## config.mk

```make
export PLATFORM = ihp-sg13g2
export DESIGN_NAME = rr_arbiter_16
export DESIGN_NICKNAME = d
export VERILOG_FILES = /design/src/rtl/arb_pkg.sv /design/src/rtl/prio_enc_16to4.sv /design/src/rtl/rr_arbiter_16.sv
export SDC_FILE = /design/constraint.sdc
export NUM_CORES = 1
export LEC_CHECK = 0
export ABC_AREA = 1
export BUFFER_PORTS_ARGS = -buffer_cell sg13g2_buf_1
export CORE_ASPECT_RATIO = 1.5
export CORE_UTILIZATION = 40
export CTS_BUF_LIST = sg13g2_buf_2 sg13g2_buf_4 sg13g2_buf_8
export DETAILED_ROUTE_END_ITERATION = 8
export PLACE_DENSITY = 0.62
export SLEW_MARGIN = 20
export SYNTH_ARGS = -nofsm -noshare
export SYNTH_HDL_FRONTEND = slang
export SYNTH_SLANG_ARGS = --single-unit
```

## constraint.sdc

```tcl
create_clock -name clk -period 5.49 [get_ports clk]
set_clock_uncertainty 0.15 [all_clocks]
set_input_delay 0.549 -clock clk [delete_from_list [all_inputs] [get_ports clk]]
set_output_delay 0.549 -clock clk [all_outputs]
set_load 0.01 [all_outputs]
```

## src/rtl/arb_pkg.sv

```systemverilog
// Shared definitions for the 16-requester round-robin arbiter.
//   N, IDX_W  : requester count and encoded index width
//   MAX_HOLD  : grant cycles an owner may hold before a forced hand-over
//               (only used when ARB_TIMEOUT_EN is defined)
//   state_t   : arbiter FSM states
//   rotr16    : rotate a 16-bit vector right by 0..15 positions
package arb_pkg;

  localparam int N        = 16;
  localparam int IDX_W    = 4;
  localparam int MAX_HOLD = 8;

  typedef enum logic {
    IDLE  = 1'b0,
    GRANT = 1'b1
  } state_t;

  function automatic logic [N-1:0] rotr16(input logic [N-1:0] v,
                                          input logic [IDX_W-1:0] s);
    logic [2*N-1:0] dbl;
    dbl = {v, v} >> s;
    return dbl[N-1:0];
  endfunction

endpackage

```

## src/rtl/prio_enc_16to4.sv

```systemverilog
// Combinational 16-to-4 priority encoder, lowest index wins.
//   in  [15:0] : request vector
//   idx [3:0]  : index of the lowest set bit (0 when none set)
//   vld        : any bit of in is set
module prio_enc_16to4
  import arb_pkg::*;
(
  input  logic [N-1:0]     in,
  output logic [IDX_W-1:0] idx,
  output logic             vld
);

  // Scan high to low so the lowest set bit is the last one written.
  always_comb begin
    idx = '0;
    vld = 1'b0;
    for (int i = N - 1; i >= 0; i--) begin
      if (in[i]) begin
        idx = IDX_W'(i);
        vld = 1'b1;
      end
    end
  end

endmodule

```

## src/rtl/rr_arbiter_16.sv

```systemverilog
// Round-robin arbiter sharing one resource among 16 requesters.
//   clk      : rising-edge clock
//   rst      : synchronous active-high reset
//   req      : request vector, bit i = requester i
//   gnt      : registered one-hot grant
//   gnt_idx  : registered index of the owner (holds last value when idle)
//   gnt_vld  : high while any grant is active
// Optional macro ARB_TIMEOUT_EN: forces an owner to hand over after
// MAX_HOLD consecutive grant cycles when another requester is waiting.
//
// state | meaning
// ------+-------------------------------------------------------------
// IDLE  | no owner; search req starting at ptr
// GRANT | owner gnt_idx holds the resource until it drops its request
module rr_arbiter_16
  import arb_pkg::*;
(
  input  logic             clk,
  input  logic             rst,
  input  logic [N-1:0]     req,
  output logic [N-1:0]     gnt,
  output logic [IDX_W-1:0] gnt_idx,
  output logic             gnt_vld
);

  state_t           state, state_nxt;
  logic [IDX_W-1:0] ptr, ptr_nxt;
  logic [N-1:0]     gnt_nxt;
  logic [IDX_W-1:0] idx_nxt;
  logic             vld_nxt;

  logic             owner_req;
  logic             release_now;
  logic             force_rel;
  logic [IDX_W-1:0] ptr_after;
  logic [IDX_W-1:0] search_base;
  logic [N-1:0]     search_req;
  logic [N-1:0]     rot_req;
  logic [IDX_W-1:0] enc_idx;
  logic             enc_vld;
  logic [IDX_W-1:0] win_idx;

`ifdef ARB_TIMEOUT_EN
  logic [IDX_W-1:0] hold_cnt;
  logic             new_grant;
`endif

  // gnt is one-hot while in GRANT, so this picks out req[owner].
  assign owner_req = |(req & gnt);
  assign ptr_after = gnt_idx + 1'b1;

`ifdef ARB_TIMEOUT_EN
  assign force_rel = (state == GRANT) && owner_req &&
                     (hold_cnt == IDX_W'(MAX_HOLD - 1)) && |(req & ~gnt);
`else
  assign force_rel = 1'b0;
`endif

  assign release_now = (state == GRANT) && (!owner_req || force_rel);

  // On release the search restarts just past the owner and excludes it;
  // from IDLE it starts at the stored pointer.
  assign search_base = (state == GRANT) ? ptr_after : ptr;
  assign search_req  = (state == GRANT) ? (req & ~gnt) : req;
  assign rot_req     = rotr16(search_req, search_base);

  prio_enc_16to4 u_prio_enc (
    .in  (rot_req),
    .idx (enc_idx),
    .vld (enc_vld)
  );

  // 4-bit add wraps modulo 16, undoing the rotation.
  assign win_idx = enc_idx + search_base;

  always_comb begin
    state_nxt = state;
    ptr_nxt   = ptr;
    gnt_nxt   = gnt;
    idx_nxt   = gnt_idx;
    vld_nxt   = gnt_vld;
`ifdef ARB_TIMEOUT_EN
    new_grant = 1'b0;
`endif
    case (state)
      IDLE: begin
        if (enc_vld) begin
          gnt_nxt   = N'(1) << win_idx;
          idx_nxt   = win_idx;
          vld_nxt   = 1'b1;
          state_nxt = GRANT;
`ifdef ARB_TIMEOUT_EN
          new_grant = 1'b1;
`endif
        end
      end
      GRANT: begin
        if (release_now) begin
          ptr_nxt = ptr_after;
          if (enc_vld) begin
            gnt_nxt = N'(1) << win_idx;
            idx_nxt = win_idx;
            vld_nxt = 1'b1;
`ifdef ARB_TIMEOUT_EN
            new_grant = 1'b1;
`endif
          end else begin
            gnt_nxt   = '0;
            vld_nxt   = 1'b0;
            state_nxt = IDLE;
          end
        end
      end
      default: state_nxt = IDLE;
    endcase
  end

  always_ff @(posedge clk) begin
    if (rst) begin
      state   <= IDLE;
      ptr     <= '0;
      gnt     <= '0;
      gnt_idx <= '0;
      gnt_vld <= 1'b0;
    end else begin
      state   <= state_nxt;
      ptr     <= ptr_nxt;
      gnt     <= gnt_nxt;
      gnt_idx <= idx_nxt;
      gnt_vld <= vld_nxt;
    end
  end

`ifdef ARB_TIMEOUT_EN
  // Counts cycles of the current ownership; saturates so a waiting
  // requester triggers the hand-over as soon as it appears.
  always_ff @(posedge clk) begin
    if (rst) begin
      hold_cnt <= '0;
    end else if (new_grant || state_nxt == IDLE) begin
      hold_cnt <= '0;
    end else if (state == GRANT && hold_cnt != IDX_W'(MAX_HOLD - 1)) begin
      hold_cnt <= hold_cnt + 1'b1;
    end
  end
`endif

endmodule

```

==> flow_summary.html, run 1 <==
<table>
<tr><th>Metric</th><th>Value</th></tr>
<tr><th colspan="2">Clock network</th></tr>
<tr><td>CTS Root Buffer Type</td><td>buf_4</td></tr>
<tr><td>Post-cts repair resize count</td><td>0</td></tr>
<tr><td>Count of hold-fix buffers inserted at cts</td><td>0</td></tr>
<tr><td>Total clock buffers created by CTS</td><td>5</td></tr>
<tr><td>Number of levels in the clock H-tree</td><td>2</td></tr>
<tr><td>Clock tree from TritonCTS</td><td>done</td></tr>
<tr><td>Bufs on Longest Clock Path</td><td>2</td></tr>
<tr><td>CTS sink cnt</td><td>26</td></tr>
<tr><td>Clock network latency to the later pin of the worst-skew pair</td><td>0.20 ns</td></tr>
<tr><td>Clock-pin slew on the worst setup and hold paths</td><td>0.05 ns</td></tr>
<tr><td>Post-CTS setup buffer count</td><td>0</td></tr>
<tr><th colspan="2">Floorplan</th></tr>
<tr><td>Initial Util</td><td>40.8%</td></tr>
<tr><td>Number of well-tap cells placed</td><td>0</td></tr>
<tr><td>Area of the die</td><td>0.0220 sq mm</td></tr>
<tr><td>Die Wd</td><td>127 um</td></tr>
<tr><td>Core Rows</td><td>36</td></tr>
<tr><td>I/O pin total</td><td>39</td></tr>
<tr><td>Area of the core</td><td>0.0125 sq mm</td></tr>
<tr><td>Die height</td><td>173 um</td></tr>
<tr><th colspan="2">Pwr</th></tr>
<tr><td>Combinational Power Share</td><td>63.9%</td></tr>
<tr><td>Net Sw Power</td><td>558 uW</td></tr>
<tr><td>Relative contribution of the clock network to total power</td><td>6.4%</td></tr>
<tr><td>Worst VDD drop</td><td>2.29 mV</td></tr>
<tr><td>Internal Power</td><td>637 uW</td></tr>
<tr><td>Sequential group share of total power</td><td>29.7%</td></tr>
<tr><td>Power density normalized to cell area</td><td>220 mW/mm^2</td></tr>
<tr><td>Cell leakage power</td><td>0.445 uW</td></tr>
<tr><td>Switching part of the total power</td><td>46.7%</td></tr>
<tr><th colspan="2">Logic synthesis</th></tr>
<tr><td>Share of the yosys chip area belonging to registers</td><td>25.0%</td></tr>
<tr><td>Number of instances in the synthesized netlist</td><td>443</td></tr>
<tr><td>Synthesized flop and latch total</td><td>26</td></tr>
<tr><td>Cell with the most instances after synthesis</td><td>nand2_1</td></tr>
<tr><td>Top flip-flop cell by instance count after synthesis</td><td>dfrbpq_1</td></tr>
<tr><td>Cell accounting for the most synthesized area</td><td>dfrbpq_1</td></tr>
<tr><td>Syn_area_per_cell</td><td>11.5 sq um</td></tr>
<tr><td>Number of distinct standard cells referenced by the synthesized netlist</td><td>30</td></tr>
<tr><td>Yosys top cell area share</td><td>25.0%</td></tr>
<tr><td>Number of warnings issued by yosys</td><td>1</td></tr>
<tr><td>Most frequent cells after synthesis</td><td>nand2_1 (154), nand3_1 (43), a21oi_1 (32)</td></tr>
<tr><td>Main area contributors after synthesis</td><td>dfrbpq_1 (25%), nand2_1 (22%), nand3_1 (7.7%)</td></tr>
<tr><td>Cell Area, Synth</td><td>0.00509 sq mm</td></tr>
<tr><th colspan="2">Worst hold path</th></tr>
<tr><td>Endpoint of the worst hold path</td><td>ptr[2]</td></tr>
<tr><td>Hold path startpoint</td><td>ptr[2]</td></tr>
<tr><td>Worst Hold Path Cells</td><td>2</td></tr>
<tr><td>Type of the most critical hold path</td><td>reg2reg</td></tr>
<tr><th colspan="2">Layout</th></tr>
<tr><td>Area of combinational cells with multiple inputs</td><td>0.00323 sq mm</td></tr>
<tr><td>Filler Cell Count</td><td>854</td></tr>
<tr><td>Fraction of final layout cells sized beyond drive strength 1</td><td>11.7%</td></tr>
<tr><td>Fin util</td><td>43.5%</td></tr>
<tr><td>Number of antenna cells inserted</td><td>0</td></tr>
<tr><td>Final net count</td><td>540</td></tr>
<tr><td>Non-filler cells, final</td><td>522</td></tr>
<tr><td>Layout overhead on the synthesized area</td><td>6.70%</td></tr>
<tr><td>Area taken by flip-flops and latches</td><td>0.00127 sq mm</td></tr>
<tr><th colspan="2">Worst setup path</th></tr>
<tr><td>Slowest stage cell, crit path</td><td>xnor2_1</td></tr>
<tr><td>Reg-to-Reg End</td><td>gnt[2]</td></tr>
<tr><td>R2R Path Start</td><td>state</td></tr>
<tr><td>Register-to-Register Setup Slack</td><td>2.29 ns</td></tr>
<tr><td>Setup crit start kind</td><td>flip-flop</td></tr>
<tr><td>Cell count of the worst reg-to-reg path</td><td>28</td></tr>
<tr><td>Worst Path Required</td><td>5.42 ns</td></tr>
<tr><td>Crit path largest cell delay</td><td>0.33 ns</td></tr>
<tr><td>CP arrival</td><td>3.13 ns</td></tr>
<tr><td>Critical path start-end classification</td><td>reg2reg</td></tr>
<tr><td>Most numerous cell on the critical path</td><td>nand2_2</td></tr>
<tr><td>Endpoint kind of the worst setup timing path</td><td>flip-flop</td></tr>
<tr><td>Maximum fanout along the worst path</td><td>8</td></tr>
<tr><th colspan="2">Route</th></tr>
<tr><td>Number of vias after detailed routing</td><td>2892</td></tr>
<tr><td>Average wire per standard cell</td><td>20.5 um</td></tr>
<tr><td>Post-detailed-routing wire length</td><td>10700 um</td></tr>
<tr><td>DRT Pass-1 Iters</td><td>4</td></tr>
<tr><td>Post-DR vias/cell</td><td>5.54</td></tr>
<tr><td>Number of antenna-violating nets in the routed design</td><td>0</td></tr>
<tr><td>Count of routing violations after the opening detailed-route iteration</td><td>204</td></tr>
<tr><td>Final routed DRC violation total</td><td>0</td></tr>
<tr><th colspan="2">STA</th></tr>
<tr><td>Rel. slew slack</td><td>84.2%</td></tr>
<tr><td>Hold Fails Final Rpt</td><td>0</td></tr>
<tr><td>Minimum period implied by the final worst setup slack</td><td>3.20 ns</td></tr>
<tr><td>Number of slew-limit violations in the final report</td><td>0</td></tr>
<tr><td>Setup repair after global routing missed its margin</td><td>no</td></tr>
<tr><td>Worst slew pin tran</td><td>0.396 ns</td></tr>
<tr><td>Final setup TNS</td><td>0 ns</td></tr>
<tr><td>Post-route clock period utilization</td><td>58.3%</td></tr>
<tr><td>Max Freq</td><td>312 MHz</td></tr>
<tr><td>Number of max-fanout violations in the final report</td><td>0</td></tr>
<tr><td>Final count of negative-setup-slack endpoints</td><td>0</td></tr>
<tr><th colspan="2">Place</th></tr>
<tr><td>Last weighted congestion value of the routability-driven placer</td><td>0.510</td></tr>
<tr><td>Placed cell count</td><td>515</td></tr>
<tr><td>HPWL after detailed placement</td><td>9320 um</td></tr>
<tr><td>Port Buffer Count</td><td>38</td></tr>
<tr><th colspan="2">Global routing</th></tr>
<tr><td>Residual overflow from global routing</td><td>0</td></tr>
<tr><td>Number of global-route vias before repair</td><td>2780</td></tr>
<tr><td>Largest net degree at the start of global routing</td><td>9</td></tr>
<tr><td>Global-route wire length before repair</td><td>17200 um</td></tr>
<tr><td>Global-route usage over all layers</td><td>6.87%</td></tr>
<tr><td>Antenna violations before repair</td><td>0</td></tr>
<tr><th colspan="2">Run</th></tr>
<tr><td>Max-capacitance violation count</td><td>0</td></tr>
<tr><th colspan="2">Status</th></tr>
<tr><td>Run status</td><td>finished clean</td></tr>
</table>
power groups by stage:
stage          sequential, uW  combinational (uW)  clock, uW
3_3_place_gp              359                 755          0
2_1_floorplan             360                 645          0
4_1_cts                   355                 766       79.4
3_5_place_dp              359                 764          0
6_report                  355                 764       76.6
5_1_grt                   360                 856       86.5
logic make-up after synthesis:
family	count (synthesis)	share of synthesized area, %
AO/OA/AOI/OAI	72	14.7
XOR/XNOR	6	1.71
buffers and inverters	49	11.4
flip-flops	26	25.0
other	1	0.143
AND/OR/NAND/NOR	289	47.1
through the flow:
stage               total power (uW)  instance area, sq um  hold slack [ns]  worst slack [ns]
detailed placement              1120                  5350            0.144              2.31
global placement                1110                  5350            0.138              2.35
floorplan                       1000                  5270            0.119              2.94
global route                    1300                  5430            0.175              2.02
CTS                             1200                  5430            0.158              2.28
finish                          1190                  5430            0.153              2.29
cells in the final DEF (no fill, tap or decap), types with 16 or more instances in the layout:
master    count
o21ai_1      23
buf_1        65
dfrbpq_1     26
nand3_1      43
inv_1        29
tiehi        26
nand2_2      26
nand2_1     154
a21oi_1      32
nor2_1       16
per-layer routing:
metal	track usage, %	vias to the layer above	routed length (um)
Metal5	0	-	0
Metal4	0	0	409
Metal3	8.19	58	3720
Metal2	20.6	1264	6570
Metal1	-	1570	-
worst max path at each step:
stage / from / to / slack, ns / depth (start not counted)
finish: state / gnt[2] / 2.29 / 28
global route: state / gnt[2] / 2.02 / 28
CTS: state / gnt[2] / 2.28 / 28
detailed placement: state / gnt[2] / 2.31 / 28
global placement: state / gnt[2] / 2.35 / 28
floorplan: req[2] / gnt[0] / 2.94 / 28
registers in the layout (all words and copies together), names as in the netlist:
register  flops
gnt          16
gnt_vld       1
ptr           4
state         1
gnt_idx       4
cell type report:
type	instances	area share, %
repair buffers	65	8.69
multi-input cells	367	59.5
clock inverters	2	0.201
clock buffers	5	1.34
inverters	31	3.38
tie cells	26	3.48
flip-flops and latches	26	23.5
worst max-delay path: cells and delay by family, from the launching register on:
kind,cells,cell delay [ns]
AND/OR/NAND/NOR,18,1.24
flip-flops,1,0.21
buffers and inverters,4,0.75
AO/OA/AOI/OAI,5,0.38
XOR/XNOR,1,0.33
No activity file was read; power rests on OpenSTA's default activity.
==> run 2, diff against run 1 <==
Settings changed: PLACE_DENSITY 0.62 to 0.64.
Clock period 5.49 ns to 2.7 ns, I/O delays scaled along.
==> flow_summary.html, run 2 (synthesis gave the netlist of run 1 again) <==
<table>
<tr><th>Metric</th><th>Value</th></tr>
<tr><th colspan="2">Status</th></tr>
<tr><td>Run status</td><td>finished clean</td></tr>
<tr><th colspan="2">Global routing</th></tr>
<tr><td>Residual overflow from global routing</td><td>0 (unchanged)</td></tr>
<tr><td>Number of global-route vias before repair</td><td>2986 (+7.4%)</td></tr>
<tr><td>Largest net degree at the start of global routing</td><td>9 (unchanged)</td></tr>
<tr><td>Global-route wire length before repair</td><td>18700 um (+8.6%)</td></tr>
<tr><td>Global-route usage over all layers</td><td>7.49% (+0.62 points)</td></tr>
<tr><td>Antenna violations before repair</td><td>0 (unchanged)</td></tr>
<tr><th colspan="2">Worst setup path</th></tr>
<tr><td>Slowest stage cell, crit path</td><td>dfrbpq_2</td></tr>
<tr><td>Worst Path Required</td><td>2.63 ns (-2.79 ns)</td></tr>
<tr><td>Setup crit start kind</td><td>flip-flop</td></tr>
<tr><td>Source of the critical timing path</td><td>state</td></tr>
<tr><td>Endpoint kind of the worst setup timing path</td><td>flip-flop</td></tr>
<tr><td>CP arrival</td><td>2.60 ns (-0.53 ns)</td></tr>
<tr><td>Maximum fanout along the worst path</td><td>5 (-3)</td></tr>
<tr><td>Most numerous cell on the critical path</td><td>nand2_2</td></tr>
<tr><td>Critical path start-end classification</td><td>reg2reg</td></tr>
<tr><td>Crit path largest cell delay</td><td>0.24 ns (-0.09 ns)</td></tr>
<tr><td>R2R Path Start</td><td>state</td></tr>
<tr><th colspan="2">Route</th></tr>
<tr><td>Average wire per standard cell</td><td>21.2 um (+3.4%)</td></tr>
<tr><td>Number of antenna-violating nets in the routed design</td><td>0 (unchanged)</td></tr>
<tr><td>DRT Pass-1 Iters</td><td>5 (+1)</td></tr>
<tr><td>Count of routing violations after the opening detailed-route iteration</td><td>354 (+74%)</td></tr>
<tr><td>Post-detailed-routing wire length</td><td>12200 um (+14%)</td></tr>
<tr><td>Final routed DRC violation total</td><td>0 (unchanged)</td></tr>
<tr><td>Number of vias after detailed routing</td><td>3292 (+14%)</td></tr>
<tr><td>Post-DR vias/cell</td><td>5.73 (+3.3%)</td></tr>
<tr><th colspan="2">STA</th></tr>
<tr><td>Hold Fails Final Rpt</td><td>0 (unchanged)</td></tr>
<tr><td>Minimum period implied by the final worst setup slack</td><td>2.67 ns (-0.528 ns)</td></tr>
<tr><td>Final count of negative-setup-slack endpoints</td><td>0 (unchanged)</td></tr>
<tr><td>Number of slew-limit violations in the final report</td><td>0 (unchanged)</td></tr>
<tr><td>Setup repair after global routing missed its margin</td><td>yes</td></tr>
<tr><td>Number of max-fanout violations in the final report</td><td>0 (unchanged)</td></tr>
<tr><td>Post-route clock period utilization</td><td>98.9% (+41 points)</td></tr>
<tr><td>Worst slew pin tran</td><td>0.229 ns (-0.167 ns)</td></tr>
<tr><td>Rel. slew slack</td><td>90.9% (+6.7 points)</td></tr>
<tr><td>Max Freq</td><td>374 MHz (+20%)</td></tr>
<tr><th colspan="2">Run</th></tr>
<tr><td>Max-capacitance violation count</td><td>0 (unchanged)</td></tr>
<tr><th colspan="2">Clock network</th></tr>
<tr><td>Count of hold-fix buffers inserted at cts</td><td>0 (unchanged)</td></tr>
<tr><td>Number of levels in the clock H-tree</td><td>2 (unchanged)</td></tr>
<tr><td>Bufs on Longest Clock Path</td><td>2 (unchanged)</td></tr>
<tr><td>Clock tree from TritonCTS</td><td>done</td></tr>
<tr><td>Total clock buffers created by CTS</td><td>5 (unchanged)</td></tr>
<tr><td>CTS sink cnt</td><td>26 (unchanged)</td></tr>
<tr><td>CTS Root Buffer Type</td><td>buf_4</td></tr>
<tr><td>Clock-pin slew on the worst setup and hold paths</td><td>0.05 ns (about the same)</td></tr>
<tr><td>Clock network latency to the later pin of the worst-skew pair</td><td>0.20 ns (about the same)</td></tr>
<tr><th colspan="2">Layout</th></tr>
<tr><td>Most common cell after layout, fill and taps aside</td><td>nand2_1</td></tr>
<tr><td>Number of antenna cells inserted</td><td>0 (unchanged)</td></tr>
<tr><td>Final net count</td><td>593 (+9.8%)</td></tr>
<tr><td>Fraction of final layout cells sized beyond drive strength 1</td><td>27.5% (+16 points)</td></tr>
<tr><td>Most frequent cells in the layout</td><td>nand2_1 (110), buf_1 (87), nand2_2 (70), nand3_1 (43), inv_1 (29)</td></tr>
<tr><td>Layout overhead on the synthesized area</td><td>23.4%</td></tr>
<tr><td>Non-filler cells, final</td><td>575 (+10%)</td></tr>
<tr><td>Register ranked first by flip-flop count</td><td>gnt</td></tr>
<tr><td>Largest registers ranked by flip-flop count</td><td>gnt: 16 flops, gnt_idx: 4 flops, ptr: 4 flops</td></tr>
<tr><td>Max FFs per register</td><td>16 (unchanged)</td></tr>
<tr><th colspan="2">Floorplan</th></tr>
<tr><td>Die height</td><td>173 um (unchanged)</td></tr>
<tr><td>Number of well-tap cells placed</td><td>0 (unchanged)</td></tr>
<tr><td>Area of the core</td><td>0.0125 sq mm (unchanged)</td></tr>
<tr><td>I/O pin total</td><td>39 (unchanged)</td></tr>
<tr><td>Core Rows</td><td>36 (unchanged)</td></tr>
<tr><td>Area of the die</td><td>0.0220 sq mm (unchanged)</td></tr>
<tr><td>Die Wd</td><td>127 um (unchanged)</td></tr>
<tr><td>Initial Util</td><td>40.8% (unchanged)</td></tr>
<tr><th colspan="2">Place</th></tr>
<tr><td>HPWL after detailed placement</td><td>10100 um (+8.1%)</td></tr>
<tr><td>Port Buffer Count</td><td>38 (unchanged)</td></tr>
<tr><td>Placed cell count</td><td>531 (+3.1%)</td></tr>
<tr><td>Last weighted congestion value of the routability-driven placer</td><td>0.498 (-2.3%)</td></tr>
<tr><th colspan="2">Pwr</th></tr>
<tr><td>Cell leakage power</td><td>0.409 uW (-8.1%)</td></tr>
<tr><td>Worst VDD drop</td><td>7.58 mV (+230%)</td></tr>
<tr><td>Post-layout power</td><td>3000 uW (+150%)</td></tr>
<tr><td>Power density normalized to cell area</td><td>479 mW/mm^2 (+120%)</td></tr>
<tr><th colspan="2">Worst hold path</th></tr>
<tr><td>Hold path startpoint</td><td>ptr[2]</td></tr>
<tr><td>Type of the most critical hold path</td><td>reg2reg</td></tr>
</table>
[run 2: cell count changes in the layout (fill, tap and decap cells not counted), sizes merged]
cell / previous run / this run
buf: 70 / 123
[run 2: worst paths after layout]
path	end	slack [ns]	cells after the start
max reg2reg	gnt[10]	0.03	30
max	gnt[10]	0.03	30
min reg2reg	ptr[2]	0.16	2
min	ptr[2]	0.16	2
[run 2: worst max-delay path, delay by kind of cell, from the launching register on]
| kind | cells | cell delay, ns |
|---|---|---|
| buffers and inverters | 4 | 0.34 |
| and+or+nand+nor | 23 | 1.46 |
| DFF | 1 | 0.24 |
| AOI/OAI and AO/OA | 2 | 0.26 |
| xor gates and xnor gates | 1 | 0.10 |
[run 2: what timing repair did]
item / in CTS / in global routing
resized for setup: 5 / 86
pin swaps: 2 / 46
endpoints found under the setup margin: 13 / 19
setup buffers: 1 / 36
[run 2: report_power, final]
| part | internal, uW | switching, uW |
|---|---|---|
| Combinational | 892 | 1220 |
| Clock | 70.9 | 88.3 |
| Sequential | 664 | 62.2 |
| Total | 1630 | 1380 |
[run 2: routing by layer]
layer / routed length [um] / vias up / share of wire [%] / global-route usage [%]
Metal5: 4 / - / 0.033 / 0
Metal4: 1000 / 2 / 8.2 / 0.104
Metal3: 3880 / 131 / 32 / 8.46
Metal2: 7310 / 1482 / 60 / 22.9
Metal1: - / 1677 / - / -
[run 2: final cells by class]
| type | count | area (sq um) |
|---|---|---|
| multi-input combinational | 367 | 3470 |
| tie | 26 | 189 |
| clock inverter | 2 | 10.9 |
| fill | 799 | 6200 |
| timing repair buffer | 118 | 1070 |
| inverter | 31 | 183 |
| sequential | 26 | 1280 |
| clock buffer | 5 | 72.6 |
[run 2: per-stage QoR]
| step | worst slack, ns | cell area (sq um) | util [%] | setup TNS [ns] | hold WS [ns] |
|---|---|---|---|---|---|
| finish | 0.0284 | 6280 | 50.3 | 0 | 0.162 |
| global route | -0.135 | 6280 | 50.3 | -1.48 | 0.172 |
| CTS | -0.00111 | 5650 | 45.3 | -0.00111 | 0.154 |
| detailed placement | -0.0256 | 5540 | 44.4 | -0.107 | 0.149 |
| global placement | -0.0238 | 5540 | 44.4 | -0.0650 | 0.137 |
| floorplan | 0.245 | 5270 | - | 0 | 0.119 |
==> run 3, diff against run 2 <==
==> constraint.sdc (replaced) <==
create_clock -name clk -period 2.7 [get_ports clk]
set_clock_uncertainty 0.15 [all_clocks]
set_input_delay 0.54 -clock clk [delete_from_list [all_inputs] [get_ports clk]]
set_output_delay 0.54 -clock clk [all_outputs]
set_load 0.01 [all_outputs]
==> flow_summary.html, run 3 (synthesis gave the netlist of run 1 again) <==
<table>
<tr><th>Metric</th><th>Value</th></tr>
<tr><th colspan="2">Clock network</th></tr>
<tr><td>Count of hold-fix buffers inserted at cts</td><td>0 (unchanged)</td></tr>
<tr><td>Clock network latency to the later pin of the worst-skew pair</td><td>0.19 ns (about the same)</td></tr>
<tr><td>Bufs on Longest Clock Path</td><td>2 (unchanged)</td></tr>
<tr><td>CTS Root Buffer Type</td><td>buf_4</td></tr>
<tr><td>CTS sink cnt</td><td>26 (unchanged)</td></tr>
<tr><td>Number of levels in the clock H-tree</td><td>2 (unchanged)</td></tr>
<tr><td>Total clock buffers created by CTS</td><td>5 (unchanged)</td></tr>
<tr><td>Clock-pin slew on the worst setup and hold paths</td><td>0.05 ns (about the same)</td></tr>
<tr><td>Clock tree from TritonCTS</td><td>done</td></tr>
<tr><th colspan="2">Worst hold path</th></tr>
<tr><td>Type of the most critical hold path</td><td>reg2reg</td></tr>
<tr><th colspan="2">Floorplan</th></tr>
<tr><td>I/O pin total</td><td>39 (unchanged)</td></tr>
<tr><td>Die height</td><td>173 um (unchanged)</td></tr>
<tr><td>Number of well-tap cells placed</td><td>0 (unchanged)</td></tr>
<tr><td>Core Rows</td><td>36 (unchanged)</td></tr>
<tr><td>Initial Util</td><td>40.8% (unchanged)</td></tr>
<tr><td>Area of the core</td><td>0.0125 sq mm (unchanged)</td></tr>
<tr><td>Die Wd</td><td>127 um (unchanged)</td></tr>
<tr><td>Area of the die</td><td>0.0220 sq mm (unchanged)</td></tr>
<tr><th colspan="2">STA</th></tr>
<tr><td>Rel. slew slack</td><td>90.6% (-0.25 points)</td></tr>
<tr><td>Final setup TNS</td><td>0 ns (unchanged)</td></tr>
<tr><td>Worst slew pin tran</td><td>0.236 ns (+0.00625 ns)</td></tr>
<tr><td>Hold Fails Final Rpt</td><td>0 (unchanged)</td></tr>
<tr><td>Minimum period implied by the final worst setup slack</td><td>2.66 ns (-0.0140 ns)</td></tr>
<tr><td>Final count of negative-setup-slack endpoints</td><td>0 (unchanged)</td></tr>
<tr><td>Setup repair after global routing missed its margin</td><td>yes</td></tr>
<tr><td>Number of max-fanout violations in the final report</td><td>0 (unchanged)</td></tr>
<tr><td>Max Freq</td><td>376 MHz (+0.53%)</td></tr>
<tr><td>Worst hold margin</td><td>0.149 ns (-0.0126 ns)</td></tr>
<tr><td>Post-layout worst setup margin</td><td>0.0424 ns (+0.0140 ns)</td></tr>
<tr><td>Number of slew-limit violations in the final report</td><td>0 (unchanged)</td></tr>
<tr><td>Post-route clock period utilization</td><td>98.4% (-0.52 points)</td></tr>
<tr><th colspan="2">Layout</th></tr>
<tr><td>Largest registers ranked by flip-flop count</td><td>gnt: 16 flops, gnt_idx: 4 flops, ptr: 4 flops</td></tr>
<tr><td>Final net count</td><td>631 (+6.4%)</td></tr>
<tr><td>Most common cell after layout, fill and taps aside</td><td>nand2_1</td></tr>
<tr><td>Number of antenna cells inserted</td><td>0 (unchanged)</td></tr>
<tr><td>Filler Cell Count</td><td>807 (+1.0%)</td></tr>
<tr><td>Most frequent cells in the layout</td><td>nand2_1 (140), buf_1 (131), nand3_1 (43), nand2_2 (40), a21oi_1 (32)</td></tr>
<tr><td>Fin util</td><td>51.3% (+0.97 points)</td></tr>
<tr><td>Max FFs per register</td><td>16 (unchanged)</td></tr>
<tr><td>Register ranked first by flip-flop count</td><td>gnt</td></tr>
<tr><td>Fraction of final layout cells sized beyond drive strength 1</td><td>19.1% (-8.4 points)</td></tr>
<tr><td>Layout overhead on the synthesized area</td><td>25.7%</td></tr>
<tr><th colspan="2">Worst setup path</th></tr>
<tr><td>Setup crit start kind</td><td>flip-flop</td></tr>
<tr><td>Most numerous cell on the critical path</td><td>nand2_2</td></tr>
<tr><td>Critical path start-end classification</td><td>reg2reg</td></tr>
<tr><td>Maximum fanout along the worst path</td><td>5 (unchanged)</td></tr>
<tr><td>Crit path largest cell delay</td><td>0.21 ns (-0.03 ns)</td></tr>
<tr><td>Slowest stage cell, crit path</td><td>dfrbpq_2</td></tr>
<tr><td>Largest delay share family, worst path</td><td>simple AND/OR/NAND/NOR gates</td></tr>
<tr><td>Buffers plus inverters on the worst setup path</td><td>5 (+1)</td></tr>
<tr><td>Worst Path Required</td><td>2.62 ns (about the same)</td></tr>
<tr><td>CP arrival</td><td>2.58 ns (-0.02 ns)</td></tr>
<tr><td>Endpoint kind of the worst setup timing path</td><td>flip-flop</td></tr>
<tr><th colspan="2">Route</th></tr>
<tr><td>Number of vias after detailed routing</td><td>3366 (+2.2%)</td></tr>
<tr><td>Metal2 wire length</td><td>6810 um (-6.8%)</td></tr>
<tr><td>Post-DR vias/cell</td><td>5.49 (-4.1%)</td></tr>
<tr><td>Number of antenna-violating nets in the routed design</td><td>0 (unchanged)</td></tr>
<tr><td>Average wire per standard cell</td><td>19.4 um (-8.4%)</td></tr>
<tr><td>DRT Pass-1 Iters</td><td>4 (-1)</td></tr>
<tr><td>Routed wire length on Metal4</td><td>1160 um (+16%)</td></tr>
<tr><td>Routed wire length on Metal3</td><td>3940 um (+1.6%)</td></tr>
<tr><td>Final routed DRC violation total</td><td>0 (unchanged)</td></tr>
<tr><td>Post-detailed-routing wire length</td><td>11900 um (-2.3%)</td></tr>
<tr><td>Uppermost signal routing layer after detailed routing</td><td>Metal4</td></tr>
<tr><td>Count of routing violations after the opening detailed-route iteration</td><td>219 (-38%)</td></tr>
<tr><th colspan="2">Place</th></tr>
<tr><td>Last weighted congestion value of the routability-driven placer</td><td>0.494 (-0.84%)</td></tr>
<tr><td>Port Buffer Count</td><td>38 (unchanged)</td></tr>
<tr><td>Setup WS pre-CTS</td><td>-0.154 ns (-0.129 ns)</td></tr>
<tr><td>HPWL after detailed placement</td><td>10200 um (+1.1%)</td></tr>
<tr><th colspan="2">Pwr</th></tr>
<tr><td>Power density normalized to cell area</td><td>456 mW/mm^2 (-4.7%)</td></tr>
<tr><td>Worst VDD drop</td><td>8.93 mV (+18%)</td></tr>
<tr><td>Cell leakage power</td><td>0.400 uW (-2.2%)</td></tr>
<tr><td>Post-layout power</td><td>2920 uW (-2.9%)</td></tr>
<tr><th colspan="2">Global routing</th></tr>
<tr><td>Antenna violations before repair</td><td>0 (unchanged)</td></tr>
<tr><td>Global-route wire length before repair</td><td>19100 um (+2.2%)</td></tr>
<tr><td>Largest net degree at the start of global routing</td><td>9 (unchanged)</td></tr>
<tr><td>Number of global-route vias before repair</td><td>3163 (+5.9%)</td></tr>
<tr><td>Residual overflow from global routing</td><td>0 (unchanged)</td></tr>
<tr><td>Global-route usage over all layers</td><td>7.56% (+0.074 points)</td></tr>
<tr><th colspan="2">Run</th></tr>
<tr><td>Max-capacitance violation count</td><td>0 (unchanged)</td></tr>
<tr><th colspan="2">Status</th></tr>
<tr><td>Run status</td><td>finished clean</td></tr>
</table>
-- run 3: repair_timing --
action	in CTS	in global routing
resized for setup	5	41
pin swaps	5	25
setup endpoints to repair	16	21
setup buffers	5	17
-- run 3: layer usage --
metal	up-vias	track usage, %
Metal1	1757	-
Metal2	1490	22.8
Metal3	119	8.87
Metal4	0	0
Metal5	-	0
-- run 3: final cells by class --
class	count	area (sq um)	area share [%]
clock buffers	5	72.6	1.13
tie cells	26	189	2.95
flip-flops and latches	26	1280	20.0
multi-input cells	367	3340	52.2
repair buffers	156	1320	20.7
clock inverters	2	10.9	0.170
inverters	31	185	2.89
-- run 3: where the power goes --
part	total [uW]	internal, uW	switching [uW]
logic	2040	888	1150
registers	724	665	59.3
clock network	155	70.8	84.4
-- run 3: worst register-to-register path, stage by stage, from the launching register on --
cell	delay, ns
dfrbpq_2	0.21
buf_2	0.09
nand2_1	0.04
nand2_2	0.11
buf_8	0.11
o21ai_1	0.18
nand2_2	0.08
buf_1	0.08
nand3_1	0.04
and2_1	0.11
nand2_1	0.07
o21ai_1	0.07
and2_2	0.15
nand2_2	0.05
nand2_2	0.04
nand2_2	0.04
nand2_2	0.04
nand2_2	0.05
nand3_1	0.05
and2_2	0.11
nand4_1	0.10
nand2_2	0.07
xnor2_1	0.11
buf_2	0.11
inv_4	0.04
nor2_2	0.08
nand2_1	0.09
a21oi_2	0.06
-- run 3: final timing paths --
kind | startpoint | to | slack [ns] | cells past startpoint
setup / recovery | gnt_idx[0] | gnt[2] | 0.04 | 27
hold / removal | ptr[2] | ptr[2] | 0.15 | 2
setup reg to reg | gnt_idx[0] | gnt[2] | 0.04 | 27
hold reg to reg | ptr[2] | ptr[2] | 0.15 | 2
-- run 3: stage by stage --
| stage | std cells | instance area [sq um] |
|---|---|---|
| floorplan | 468 | 5270 |
| global route | 613 | 6400 |
| finish | 613 | 6400 |
| CTS | 596 | 6100 |
| detailed placement | 584 | 5960 |
| global placement | 584 | 5960 |
